==> config.mk <==
export PLATFORM = ihp-sg13g2
export DESIGN_NAME = console_uart_tx
export DESIGN_NICKNAME = d
export VERILOG_FILES = /design/src/rtl/console_uart_pkg.sv /design/src/rtl/console_tx_fifo.sv /design/src/rtl/console_uart.sv
export SDC_FILE = /design/constraint.sdc
export NUM_CORES = 1
export LEC_CHECK = 0
export ABC_AREA = 1
export BUFFER_PORTS_ARGS = -buffer_cell sg13g2_buf_2
export CORE_ASPECT_RATIO = 1.1
export CORE_MARGIN = 20
export CORE_UTILIZATION = 35
export DETAILED_ROUTE_END_ITERATION = 16
export SYNTH_ARGS = -nofsm -noshare
export SYNTH_HDL_FRONTEND = slang
export SYNTH_SLANG_ARGS = --single-unit
==> constraint.sdc <==
create_clock -name clk -period 1.8 [get_ports clk]
set_input_delay 0.18 -clock clk [delete_from_list [all_inputs] [get_ports clk]]
set_output_delay 0.18 -clock clk [all_outputs]
set_load 0.05 [all_outputs]
==> src/rtl/console_uart_pkg.sv <==
// Shared constants for the console UART transmitter: bus map, STATUS bit
// layout and FSM state encoding. Macro: CONSOLE_TX_PARITY_EN adds the PARITY state.
package console_uart_pkg;

   localparam logic [31:0] STATUS_ADDR = 32'hE000_0000;
   localparam logic [31:0] DATA_ADDR   = 32'hE000_0004;
   localparam logic [31:0] WIN_BASE    = 32'hE000_0000;
   localparam logic [31:0] WIN_MASK    = 32'hFFFF_FF00;

   localparam int unsigned ST_BIT_FULL    = 0;
   localparam int unsigned ST_BIT_BUSY    = 1;
   localparam int unsigned ST_BIT_EMPTY   = 2;
   localparam int unsigned ST_BIT_OVERRUN = 3;

   typedef enum logic [2:0] {
      ST_IDLE   = 3'd0,
      ST_START  = 3'd1,
      ST_DATA   = 3'd2,
`ifdef CONSOLE_TX_PARITY_EN
      ST_PARITY = 3'd4,
`endif
      ST_STOP   = 3'd3
   } state_t;

endpackage

==> src/rtl/console_tx_fifo.sv <==
// Synchronous byte FIFO feeding the console transmitter.
// Push is dropped when full (pre-edge), pop ignored when empty.
// Macro: none used here (CONSOLE_TX_PARITY_EN affects only the top).
module console_tx_fifo #(
   parameter int unsigned DEPTH = 16,
   parameter int unsigned WIDTH = 8
) (
   input  logic                           clk,
   input  logic                           rst,
   input  logic                           push,
   input  logic [WIDTH-1:0]               wdata,
   input  logic                           pop,
   output logic [WIDTH-1:0]               rdata_c,
   output logic                           full,
   output logic                           empty,
   output logic [$clog2(DEPTH+1)-1:0]     count
);

   localparam int unsigned PTR_W = $clog2(DEPTH);
   localparam int unsigned CNT_W = $clog2(DEPTH + 1);

   logic [WIDTH-1:0] mem [DEPTH];
   logic [PTR_W-1:0] wr_ptr;
   logic [PTR_W-1:0] rd_ptr;
   logic             do_push;
   logic             do_pop;
   logic [CNT_W-1:0] cnt_nxt;

   assign do_push = push & ~full;
   assign do_pop  = pop & ~empty;
   assign cnt_nxt = count + CNT_W'(do_push) - CNT_W'(do_pop);
   assign rdata_c = mem[rd_ptr];

   // Storage array; no reset needed, contents are qualified by count.
   always_ff @(posedge clk) begin
      if (do_push) mem[wr_ptr] <= wdata;
   end

   // Pointers, occupancy and registered full/empty flags.
   always_ff @(posedge clk or posedge rst) begin
      if (rst) begin
         wr_ptr <= '0;
         rd_ptr <= '0;
         count  <= '0;
         full   <= 1'b0;
         empty  <= 1'b1;
      end else begin
         if (do_push) wr_ptr <= wr_ptr + PTR_W'(1);
         if (do_pop)  rd_ptr <= rd_ptr + PTR_W'(1);
         count <= cnt_nxt;
         full  <= (cnt_nxt == CNT_W'(DEPTH));
         empty <= (cnt_nxt == '0);
      end
   end

endmodule

==> src/rtl/console_uart.sv <==
// Console UART transmitter: bus-mapped DATA/STATUS registers, byte FIFO,
// and 8N1 serializer. Macro CONSOLE_TX_PARITY_EN adds an even-parity bit.
import console_uart_pkg::*;

module console_uart_tx #(
   parameter int unsigned CLK_DIV    = 434,
   parameter int unsigned FIFO_DEPTH = 16
) (
   input  logic        clk,
   input  logic        rst,
   input  logic        ram_cen,
   input  logic        ram_wen,
   input  logic [3:0]  ram_flag,
   input  logic [31:0] ram_addr,
   input  logic [31:0] ram_wdata,
   output logic [31:0] ram_rdata,
   output logic        tx,
   output logic        irq_tx_empty
);

   localparam int unsigned BAUD_W = $clog2(CLK_DIV);
   localparam int unsigned CNT_W  = $clog2(FIFO_DEPTH + 1);

   state_t            state;
   state_t            state_nxt;
   logic [BAUD_W-1:0] baud_cnt;
   logic [BAUD_W-1:0] baud_nxt;
   logic [2:0]        bit_cnt;
   logic [2:0]        bit_cnt_nxt;
   logic [7:0]        shreg;
   logic [7:0]        shreg_nxt;
`ifdef CONSOLE_TX_PARITY_EN
   logic              par_bit;
   logic              par_nxt;
`endif
   logic              tx_nxt;
   logic              irq_nxt;
   logic              bit_done;
   logic              pop;
   logic              busy;
   logic              in_window;
   logic              push_req;
   logic              push_ok;
   logic              rd_req;
   logic              status_rd;
   logic              ovr_evt;
   logic              overrun;
   logic [31:0]       status_word;
   logic              fifo_full;
   logic              fifo_empty;
   logic [CNT_W-1:0]  fifo_count;
   logic [CNT_W-1:0]  fifo_cnt_nxt;
   logic [7:0]        fifo_head;
   logic              unused_bits;

   assign unused_bits = ^{ram_wdata[31:8], ram_flag[3:1]};

   assign in_window = (ram_addr & WIN_MASK) == WIN_BASE;
   assign push_req  = ram_cen & ram_wen & (ram_addr == DATA_ADDR) & ram_flag[0];
   assign push_ok   = push_req & ~fifo_full;
   assign ovr_evt   = push_req & fifo_full;
   assign rd_req    = ram_cen & ~ram_wen & in_window;
   assign status_rd = rd_req & (ram_addr == STATUS_ADDR);
   assign bit_done  = (baud_cnt == BAUD_W'(CLK_DIV - 1));
   assign busy      = (state != ST_IDLE);
   assign fifo_cnt_nxt = fifo_count + CNT_W'(push_ok) - CNT_W'(pop);

   console_tx_fifo #(
      .DEPTH (FIFO_DEPTH),
      .WIDTH (8)
   ) u_fifo (
      .clk     (clk),
      .rst     (rst),
      .push    (push_req),
      .wdata   (ram_wdata[7:0]),
      .pop     (pop),
      .rdata_c (fifo_head),
      .full    (fifo_full),
      .empty   (fifo_empty),
      .count   (fifo_count)
   );

   // FSM state register.
   always_ff @(posedge clk or posedge rst) begin
      if (rst) state <= ST_IDLE;
      else     state <= state_nxt;
   end

   // Next-state logic; a pop always coincides with entering START.
   always_comb begin
      state_nxt = state;
      pop       = 1'b0;
      case (state)
         ST_IDLE: begin
            if (!fifo_empty) begin
               state_nxt = ST_START;
               pop       = 1'b1;
            end
         end
         ST_START: begin
            if (bit_done) state_nxt = ST_DATA;
         end
         ST_DATA: begin
`ifdef CONSOLE_TX_PARITY_EN
            if (bit_done && bit_cnt == 3'd7) state_nxt = ST_PARITY;
`else
            if (bit_done && bit_cnt == 3'd7) state_nxt = ST_STOP;
`endif
         end
`ifdef CONSOLE_TX_PARITY_EN
         ST_PARITY: begin
            if (bit_done) state_nxt = ST_STOP;
         end
`endif
         ST_STOP: begin
            if (bit_done) begin
               if (!fifo_empty) begin
                  state_nxt = ST_START;
                  pop       = 1'b1;
               end else begin
                  state_nxt = ST_IDLE;
               end
            end
         end
         default: state_nxt = ST_IDLE;
      endcase
   end

   // Output/datapath next values; tx is computed for the upcoming state.
   always_comb begin
      baud_nxt    = (state == ST_IDLE || bit_done) ? '0 : baud_cnt + BAUD_W'(1);
      bit_cnt_nxt = bit_cnt;
      shreg_nxt   = shreg;
`ifdef CONSOLE_TX_PARITY_EN
      par_nxt     = par_bit;
`endif
      if (pop) begin
         shreg_nxt   = fifo_head;
         bit_cnt_nxt = 3'd0;
`ifdef CONSOLE_TX_PARITY_EN
         par_nxt     = ^fifo_head;
`endif
      end else if (state == ST_DATA && bit_done) begin
         shreg_nxt   = {1'b0, shreg[7:1]};
         bit_cnt_nxt = bit_cnt + 3'd1;
      end
      case (state_nxt)
         ST_START:  tx_nxt = 1'b0;
         ST_DATA:   tx_nxt = shreg_nxt[0];
`ifdef CONSOLE_TX_PARITY_EN
         ST_PARITY: tx_nxt = par_nxt;
`endif
         default:   tx_nxt = 1'b1;
      endcase
      irq_nxt = (fifo_cnt_nxt == '0) && (state_nxt == ST_IDLE);
   end

   // Serializer registers and registered line/interrupt outputs.
   always_ff @(posedge clk or posedge rst) begin
      if (rst) begin
         baud_cnt     <= '0;
         bit_cnt      <= '0;
         shreg        <= '0;
`ifdef CONSOLE_TX_PARITY_EN
         par_bit      <= 1'b0;
`endif
         tx           <= 1'b1;
         irq_tx_empty <= 1'b1;
      end else begin
         baud_cnt     <= baud_nxt;
         bit_cnt      <= bit_cnt_nxt;
         shreg        <= shreg_nxt;
`ifdef CONSOLE_TX_PARITY_EN
         par_bit      <= par_nxt;
`endif
         tx           <= tx_nxt;
         irq_tx_empty <= irq_nxt;
      end
   end

   // STATUS word assembled from pre-edge state.
   always_comb begin
      status_word                 = '0;
      status_word[ST_BIT_FULL]    = fifo_full;
      status_word[ST_BIT_BUSY]    = busy;
      status_word[ST_BIT_EMPTY]   = fifo_empty;
      status_word[ST_BIT_OVERRUN] = overrun;
   end

   // Bus read data and sticky overrun; a new overrun beats a clearing read.
   always_ff @(posedge clk or posedge rst) begin
      if (rst) begin
         ram_rdata <= '0;
         overrun   <= 1'b0;
      end else begin
         if (rd_req) ram_rdata <= status_rd ? status_word : 32'd0;
         if (ovr_evt)        overrun <= 1'b1;
         else if (status_rd) overrun <= 1'b0;
      end
   end

endmodule

# --- After elaboration in Yosys (flattened, before gate mapping) ---
# Memories as Yosys holds them, arrays and structs flattened.
# Index checks and enable logic that the tools add are counted.
word_totals:
  ff_bits: 73
  mem_bits_rw: 128
  in_bits: 72
  out_inout_bits: 34
  elab_cells: 76
  n_memories: 1
op_classes:
  add_sub_neg: 7
  eq_ne: 11
  muxes: 20
  bitwise_logic: 12
  n_reduce_logical: 11
mem_list:
  columns: ["name", "words", "width", "read_ports", "rd_clocked_by_memory_dff", "wr", "line_no", "rtl"]
  rows:
  - ["u_fifo.mem", 16, 8, 1, 0, 1, "console_tx_fifo.sv:22", "logic [WIDTH-1:0] mem [DEPTH];"]
op_table:
  columns: ["op", "n"]
  rows:
  - ["equality test 32 bit (second input constant)", 2]
  - ["equality test 24 bit (second input constant)", 1]
  - ["two-way mux 3 bit", 6]
  - ["two-way mux 8 bit", 2]
  - ["one-hot mux 3 bit (4 select lines)", 1]
  - ["zero test 5 bit", 2]
  - ["subtractor 5 x 1 -> 5 bit", 2]
  - ["adder 9 x 1 -> 9 bit (second input constant)", 1]
  - ["AND 1 bit", 9]
  - ["equality test 3 x 2 -> 1 bit (second input constant)", 3]
  - ["equality test 9 bit (second input constant)", 1]
  - ["two-way mux 9 bit", 1]
  - ["adder 4 x 1 -> 4 bit (second input constant)", 2]
  - ["two-way mux 1 bit", 7]
  - ["equality test 3 x 1 -> 1 bit (second input constant)", 2]
  - ["zero test 3 bit", 2]
  - ["adder 5 x 1 -> 5 bit", 1]
  - ["equality test 5 bit (second input constant)", 1]
  - ["two-way mux 4 bit", 1]
  - ["one-hot mux 1 bit (2 select lines)", 2]
  - ["nonzero test 2 bit", 2]
  - ["adder 3 x 1 -> 3 bit (second input constant)", 1]
  - ["equality test 3 bit (second input constant)", 1]
  - ["logical AND 1 bit", 3]
  - ["other kinds (3)", 5]

# --- Depth between registers and ports, before layout ---
# Gate-level depths: netlist (run 1).
depth:
  word_depth: 8
  ltp_mapped: 17
  ltp_nobuf: 16

# --- Hierarchy ---
# Synthesis (run 1) repeated with hierarchy kept, for this count alone.
hier_totals:
  cells_unflattened: 1008
  hier_area_um2: 15616.0
by_module_without_submodules:
  columns: ["mod", "instances", "cells_each", "area_per_inst_um2", "seq_area_each_um2"]
  rows:
  - ["console_tx_fifo", 1, 756, 12334.0, 7005.4]
  - ["console_uart_tx", 1, 252, 3282.0, 1420.7]

# --- Least setup slack after synthesis (run 1) ---
# Ideal clock, no wire load.
synth_timing:
  path_kind: "input to register"
  startpoint: "input port ram_addr[25]"
  endpoint: "memory u_fifo.mem[9][7]"
  setup_ps: 128
  t_arrival_ps: 1246
  t_required_ps: 1672
  setup_slack_ps: 426
  stages: 11
  n_path_buf: 2
  path_cell_list: "or2_1 > nor3_2 > nand4_1 > nor3_2 > nand2_2 > nor2b_2 > and2_1 > buf_8 > nand2_2 > buf_4 > o21ai_1"
synth_between:
  elab_chain_cells: 6
synth_lines:
  columns: ["item", "line_no", "rtl"]
  rows:
  - ["start, declared", "console_uart.sv:14", "input logic [31:0] ram_addr,"]
  - ["equality test 32 bit", "console_uart.sv:59", "assign push_req = ram_cen & ram_wen & (ram_addr == DATA_ADDR) & ram_flag[0];"]
  - ["AND 1 bit (2 in a row)", "console_uart.sv:59", null]
  - ["AND 1 bit", "console_tx_fifo.sv:29", "assign do_push = push & ~full;"]
  - ["two-way mux 1 bit", "console_tx_fifo.sv:36", "if (do_push) mem[wr_ptr] <= wdata;"]
  - ["two-way mux 1 bit (implied by the code)", "console_tx_fifo.sv:36", null]
  - ["end, declared", "console_tx_fifo.sv:22", null]
# Every way passes these cells.

# --- Worst setup path in the final report (run 1) ---
layout_timing:
  startpoint: "register u_fifo.rd_ptr[1]"
  endpoint: "register shreg[4]"
layout_between:
  elab_chain_cells: 2
layout_lines:
  columns: ["item", "line_no", "rtl"]
  rows:
  - ["start, declared", "console_tx_fifo.sv:24", "logic [PTR_W-1:0] rd_ptr;"]
  - ["start signal, assigned", "console_tx_fifo.sv:49", "if (do_pop) rd_ptr <= rd_ptr + PTR_W'(1);"]
  - ["memory read (16 x 8 bit)", null, null]
  - ["two-way mux 8 bit", "console_uart.sv:137", "if (pop) begin"]
  - ["end signal, assigned", "console_uart.sv:172", "shreg <= shreg_nxt;"]
  - ["end, declared", "console_uart.sv:30", "logic [7:0] shreg;"]
# Every way passes these cells.
# A chain may end at the register's enable or synchronous reset.

==> metrics, run 1 <==
global route overflow 0; Max-cap violations 0; hold crit path type in2reg; CP Max Fanout 6; # port buffers 50; initial core utilization 0.360; Pre-antenna DRT Iters 4; Final Power 9.27 mW; Post-Synthesis Cells 993; Worst EP required 2.05 ns; H-tree levels 5; P&R area growth vs syn 20.5%; RSZ-0062 raised after global routing false; post-detail-place hpwl 22500 um; io pins 106; critical path startpoint u_fifo.rd_ptr[1]$_DFFE_PP0P_; TritonCTS clock tree done; critical path endpoint category flip-flop; worst-case setup margin in the final layout 0.298 ns; crit path kind reg2reg; Wirelength per Cell 22.9 um; n_taps 0; power density over the cells 496 mW/mm^2; post_cts resized 0; Sum Neg Setup Slack 0 ns; syn_area_per_cell 15.6 sq um; clk sinks 172; Max VDD drop 0.0109 V; FF-to-FF Start u_fifo.rd_ptr[1]$_DFFE_PP0P_; Core Region 0.0431 sq mm; post-synth cell types 35; drt drc 0; Net Sw Power 1.43 mW; Int Pwr 7.84 mW; ant diodes 0; status finished, violations left; post-synthesis cell area 0.0155 sq mm; r2r setup slk 0.30 ns; RD Place Congestion 0.543; Fmax achieved 666 MHz; headroom to the max-slew limit 0.880; clock root buffer buf_8; Nets 1338; Vias 7018; Switching Share 0.154; max-slew violations 0; post-route clock period utilization 0.835; die height 261 um; worst skew pair latency 0.37 ns; Post-Place Worst Slack 0.0713 ns; R2R cell count 9; post-synthesis sequential area ratio 0.543; Multi-input gate area 0.00604 sq mm; Post-Route WL 29300 um; antenna-violating nets left 0; Finished Layout Cells 1276; drt via density 5.50; Hold-fix buffers, CTS 0; Worst-path clk slew 0.03 ns; Clock Skew 0.00580 ns; fillers 2648; most frequent cells in the layout nand2_1, dfrbpq_1, o21ai_1, tiehi, buf_1; RR Endpoint shreg[4]$_DFFE_PP0P_; violated checks max-fanout violations; cts bufs inserted 49; storage element area 0.00843 sq mm; initial detailed-routing violation count 290; endpoints failing setup 0; final hold slack 0.0367 ns; max-fanout violation count 1; crit path to shreg[4]$_DFFE_PP0P_; share of cells above drive strength 1 0.125; die area 0.0628 sq mm; CTS max path bufs 3; Worst EP arrival 1.75 ns; row cnt 57; Pleak 1610 nW; Clock Power Share 0.423; Total GRT Usage 0.0610; vias in the first global route 6973; most common cell after layout, fill and taps aside nand2_1; Die X 241 um; #FFs+latches synth 172; placed cell count 1215; synth warn 1; Hold Crit Start ram_wdata[1]; critical path startpoint category flip-flop; Setup Buffers After CTS 0; Reg power frac 0.555; worst slew pin tran 0.301 ns; Combinational Power Share 0.022; largest net degree at the start of global routing 17; global-route wire length before repair 44900 um; final hold vios 0; initial antenna violation count 0; final worst path period need 1.50 ns
## cell type report
type                    instances  share of cell area
inverters                      50              0.0150
clock inverters                12             0.00350
tie cells                     156              0.0606
clock buffers                  49              0.0805
repair buffers                147              0.0663
multi-input cells             690               0.323
flip-flops and latches        172               0.451
## worst max-delay path: stages (launching register included)
cell      delay [ns]
dfrbpq_1        0.23
inv_1           0.07
buf_1           0.19
buf_1           0.15
buf_1           0.16
nand3_1         0.13
nand3_1         0.07
nand3_1         0.12
a21oi_1         0.15
nand3b_1        0.11
## registers in the layout, summed over array words and instances, names as in the netlist
signal         count
u_fifo.rd_ptr      4
u_fifo.count       5
ram_rdata          4
u_fifo.empty       1
baud_cnt           9
shreg              8
u_fifo.wr_ptr      4
tx                 1
irq_tx_empty       1
u_fifo.full        1
state              2
u_fifo.mem       128
bit_cnt            3
overrun            1
## how the worst min path moves through the flow
stage,endpoint,slack [ns],cells after the start
floorplan,ram_rdata[2]$_DFFE_PP0P_,0.26,1
global placement,ram_rdata[2]$_DFFE_PP0P_,0.27,1
detailed placement,ram_rdata[2]$_DFFE_PP0P_,0.27,1
CTS,u_fifo.mem[9][1]$_DFFE_PP_,0.01,3
global route,u_fifo.mem[9][4]$_DFFE_PP_,0.02,3
finish,u_fifo.mem[9][1]$_DFFE_PP_,0.04,3
## per-layer routing
layer / track usage / routed length (um) / vias up / part of all wire
Metal4: 0 / 778 / 0 / 0.027
Metal3: 0.102 / 13400 / 125 / 0.46
Metal2: 0.147 / 15100 / 3096 / 0.52
Metal5: 0 / 0 / - / 0
Metal1: - / - / 3797 / -
## metrics by stage
stage | instance area [sq um] | utilization
6_report | 18700 | 0.433
5_1_grt | 18700 | 0.433
4_1_cts | 18700 | 0.433
2_1_floorplan | 16600 | -
3_5_place_dp | 17100 | 0.397
3_3_place_gp | 17100 | 0.397
## cells in the mapped netlist
library cell	instances	share of area
nand2_1	209	0.098
dfrbpq_1	172	0.54
o21ai_1	148	0.087
nand3_1	61	0.036
nor2_1	59	0.028
buf_1	56	0.026
nand2b_1	56	0.033
inv_1	48	0.017
a21oi_1	34	0.020
nor3_1	22	0.013
nand2_2	20	0.014
a22oi_1	17	0.012
buf_4	11	0.010
nor2b_1	11	0.0064
xnor2_1	11	0.010
buf_2	7	0.0041
nor2_2	6	0.0042
buf_8	5	0.0076
nand3b_1	5	0.0041
nand4_1	5	0.0035
nor3_2	5	0.0053
a21o_1	4	0.0033
and2_1	3	0.0018
nor4_1	3	0.0021
a221oi_1	2	0.0019
nor2b_2	2	0.0016
or2_1	2	0.0012
or3_1	2	0.0016
and3_1	1	0.00082
inv_2	1	0.00047
inv_4	1	0.00070
nor4_2	1	0.0014
tiehi	1	0.00047
tielo	1	0.00047
xor2_1	1	0.00094
## logic make-up after synthesis
kind of cell / share of synthesized area
buf+inv: 0.0662
other cells: 0.000936
xor+xnor: 0.0112
simple gates: 0.255
compound gates: 0.124
flops: 0.543
## power by group through the flow
stage          clock, mW  combinational (mW)  sequential [mW]
2_1_floorplan          0               0.141             5.18
3_3_place_gp           0               0.194             5.18
3_5_place_dp           0               0.196             5.18
4_1_cts             3.96               0.196             5.14
5_1_grt             4.13               0.224             5.14
6_report            3.92               0.202             5.14
No activity file was read; power rests on OpenSTA's default activity.
==> run 2: changes to the inputs <==
--- a/config.mk
+++ b/config.mk
@@ -5,7 +5,7 @@
 export SDC_FILE = /design/constraint.sdc
 export NUM_CORES = 1
 export LEC_CHECK = 0
-export ABC_AREA = 1
+export ABC_AREA = 0
 export BUFFER_PORTS_ARGS = -buffer_cell sg13g2_buf_2
 export CORE_ASPECT_RATIO = 1.1
 export CORE_MARGIN = 20
==> constraint.sdc (replaced) <==
create_clock -name clk -period 1.25 [get_ports clk]
set_input_delay 0.125 -clock clk [delete_from_list [all_inputs] [get_ports clk]]
set_output_delay 0.125 -clock clk [all_outputs]
set_load 0.05 [all_outputs]
==> metrics, run 2 <==
vias in the first global route 5624; post-detail-place hpwl 19100 um; Nets 998; endpoints failing setup 0; die height 256 um; post-synthesis sequential area ratio 0.566; grt Metal3 use 0.0972; most common cell after layout, fill and taps aside dfrbpq_1; final hold slack 0.0792 ns; post-synthesis cell area 0.0149 sq mm; global-route wire length before repair 39100 um; Worst EP required 1.50 ns; Sum Neg Setup Slack 0 ns; largest net degree at the start of global routing 17; cts bufs inserted 49; Total GRT Usage 0.0563; worst slew pin tran 0.295 ns; final worst path period need 1.24 ns; most frequent cell after synthesis dfrbpq_1; H-tree levels 5; hold crit path type in2reg; Worst-path clk slew 0.03 ns; global route overflow 0; clock root buffer buf_8; headroom to the max-slew limit 0.882; Vias 5215; syn_area_per_cell 24.0 sq um; drt drc 0; critical path startpoint category flip-flop; post-synth cell types 34; biggest regs u_fifo.mem: 128 flops, baud_cnt: 9 flops, shreg: 8 flops; CTS max path bufs 3; final hold vios 0; Worst EP arrival 1.49 ns; n_taps 0; drt via density 5.57; Clock Skew 0.0118 ns; top post-synthesis cells by count dfrbpq_1, mux2_1, buf_1; cell taking the most area after synthesis dfrbpq_1; fillers 2328; most used flip-flop cell after synthesis dfrbpq_1; top post-synthesis cells by area dfrbpq_1, mux2_1, mux4_1; io pins 106; ant diodes 0; initial core utilization 0.358; Max VDD drop 0.0123 V; Biggest register u_fifo.mem; violated checks max-fanout violations; GR peak layer Metal2; die area 0.0607 sq mm; Post-Place Worst Slack -0.344 ns; Post-Synthesis Cells 621; critical path endpoint category flip-flop; Metal2 Usage GRT 0.131; Fmax achieved 804 MHz; top-area cell type share of the netlist area 0.566; antenna-violating nets left 0; RD Place Congestion 0.469; most frequent cells in the layout dfrbpq_1, mux2_1, tiehi, buf_2, buf_1; worst skew pair latency 0.37 ns; max FFs per register 128; # port buffers 50; Metal4 GRT Util 0; CP Max Fanout 4; TritonCTS clock tree done; RSZ-0062 raised after global routing true; post-route clock period utilization 0.995; synth warn 1; Wirelength per Cell 27.6 um; Core Region 0.0416 sq mm; Post-Route WL 25800 um; Pleak 1550 nW; clk sinks 172; initial detailed-routing violation count 173; power density over the cells 702 mW/mm^2; #FFs+latches synth 172; row cnt 56; Max-cap violations 0; Pre-antenna DRT Iters 4; share of cells above drive strength 1 0.191; P&R area growth vs syn 27.1%; initial antenna violation count 0; status finished, violations left; max-fanout violation count 1; max-slew violations 0; worst-case setup margin in the final layout 0.00664 ns; crit path kind reg2reg; Die X 237 um
==> run 2: cell types whose count changed after synthesis, sizes merged, moves of 45 or more <==
| cell | delta |
|---|---|
| nand2 | -189 |
| o21ai | -145 |
| mux2 | +132 |
| nand2b | -51 |
| nand3 | -45 |
==> run 2: layout make-up <==
cell class / count / area [sq um] / area share
clock buffer: 49 / 1500 / 0.0794
clock inverter: 12 / 65.3 / 0.00345
inverter: 14 / 78.0 / 0.00412
multi-input combinational: 350 / 5760 / 0.304
sequential: 172 / 8430 / 0.445
tie: 156 / 1130 / 0.0598
timing repair buffer: 183 / 1970 / 0.104
==> run 2: cells by family (layout without fill, tap and decap cells) <==
family          count (synthesis)  count (layout)  synth area share
other cells                     2             156          0.000975
mux                           171             171             0.261
flops                         172             172             0.566
xor+xnor                       27              27            0.0263
simple gates                  131             131            0.0826
compound gates                 21              21            0.0145
buf+inv                        97             258            0.0493
==> run 2: power breakdown <==
part	total [mW]	internal [mW]	switching, mW
logic	0.276	0.0668	0.209
clock network	5.62	3.82	1.80
registers	7.40	7.40	0.0000000792
==> run 2: final timing paths <==
| check | startpoint | to | slack [ns] | depth (start not counted) |
|---|---|---|---|---|
| max | u_fifo.full$_DFF_PP0_ | u_fifo.mem[6][3]$_DFFE_PP_ | 0.007 | 8 |
| min | ram_addr[2] | ram_rdata[2]$_DFFE_PP0P_ | 0.08 | 4 |
| max reg2reg | u_fifo.full$_DFF_PP0_ | u_fifo.mem[6][3]$_DFFE_PP_ | 0.007 | 8 |
| min reg2reg | shreg[1]$_DFFE_PP0P_ | shreg[1]$_DFFE_PP0P_ | 0.28 | 2 |
| max in group asynchronous | rst | u_fifo.rd_ptr[0]$_DFFE_PP0P_ | 0.50 | 5 |
| min in group asynchronous | rst | ram_rdata[2]$_DFFE_PP0P_ | 0.36 | 3 |
==> run 2: per-stage QoR <==
step	cells	util	power (mW)	area, sq um
after floorplan	775	-	7.65	16100
after global placement	858	0.410	7.71	17000
after detailed placement	858	0.410	7.71	17000
after CTS	929	0.452	13.4	18800
after global routing	936	0.456	13.6	18900
final	936	0.456	13.3	18900
==> run 2: layer usage <==
metal | part of all wire | wire length, um | vias to the layer above
Metal5 | 0 | 0 | -
Metal4 | 0.0077 | 198 | 0
Metal2 | 0.52 | 13400 | 2349
Metal3 | 0.47 | 12300 | 43
Metal1 | - | - | 2823
==> run 2: what timing repair did <==
| item | CTS | global route |
|---|---|---|
| hold buffers | 8 | 0 |
| setup buffers | 2 | 7 |
| endpoints found under the setup margin | 13 | 66 |
| pin swaps | 3 | 10 |
| hold endpoints to repair | 18 | 0 |
| gates resized for setup | 4 | 25 |
==> run 2: worst max-delay path, stage by stage, from the launching register on <==
cell	delay, ns
dfrbpq_1	0.18
inv_2	0.03
nand4_1	0.10
nor4_2	0.20
and3_2	0.21
buf_1	0.09
nand2_2	0.06
buf_4	0.11
mux2_1	0.13
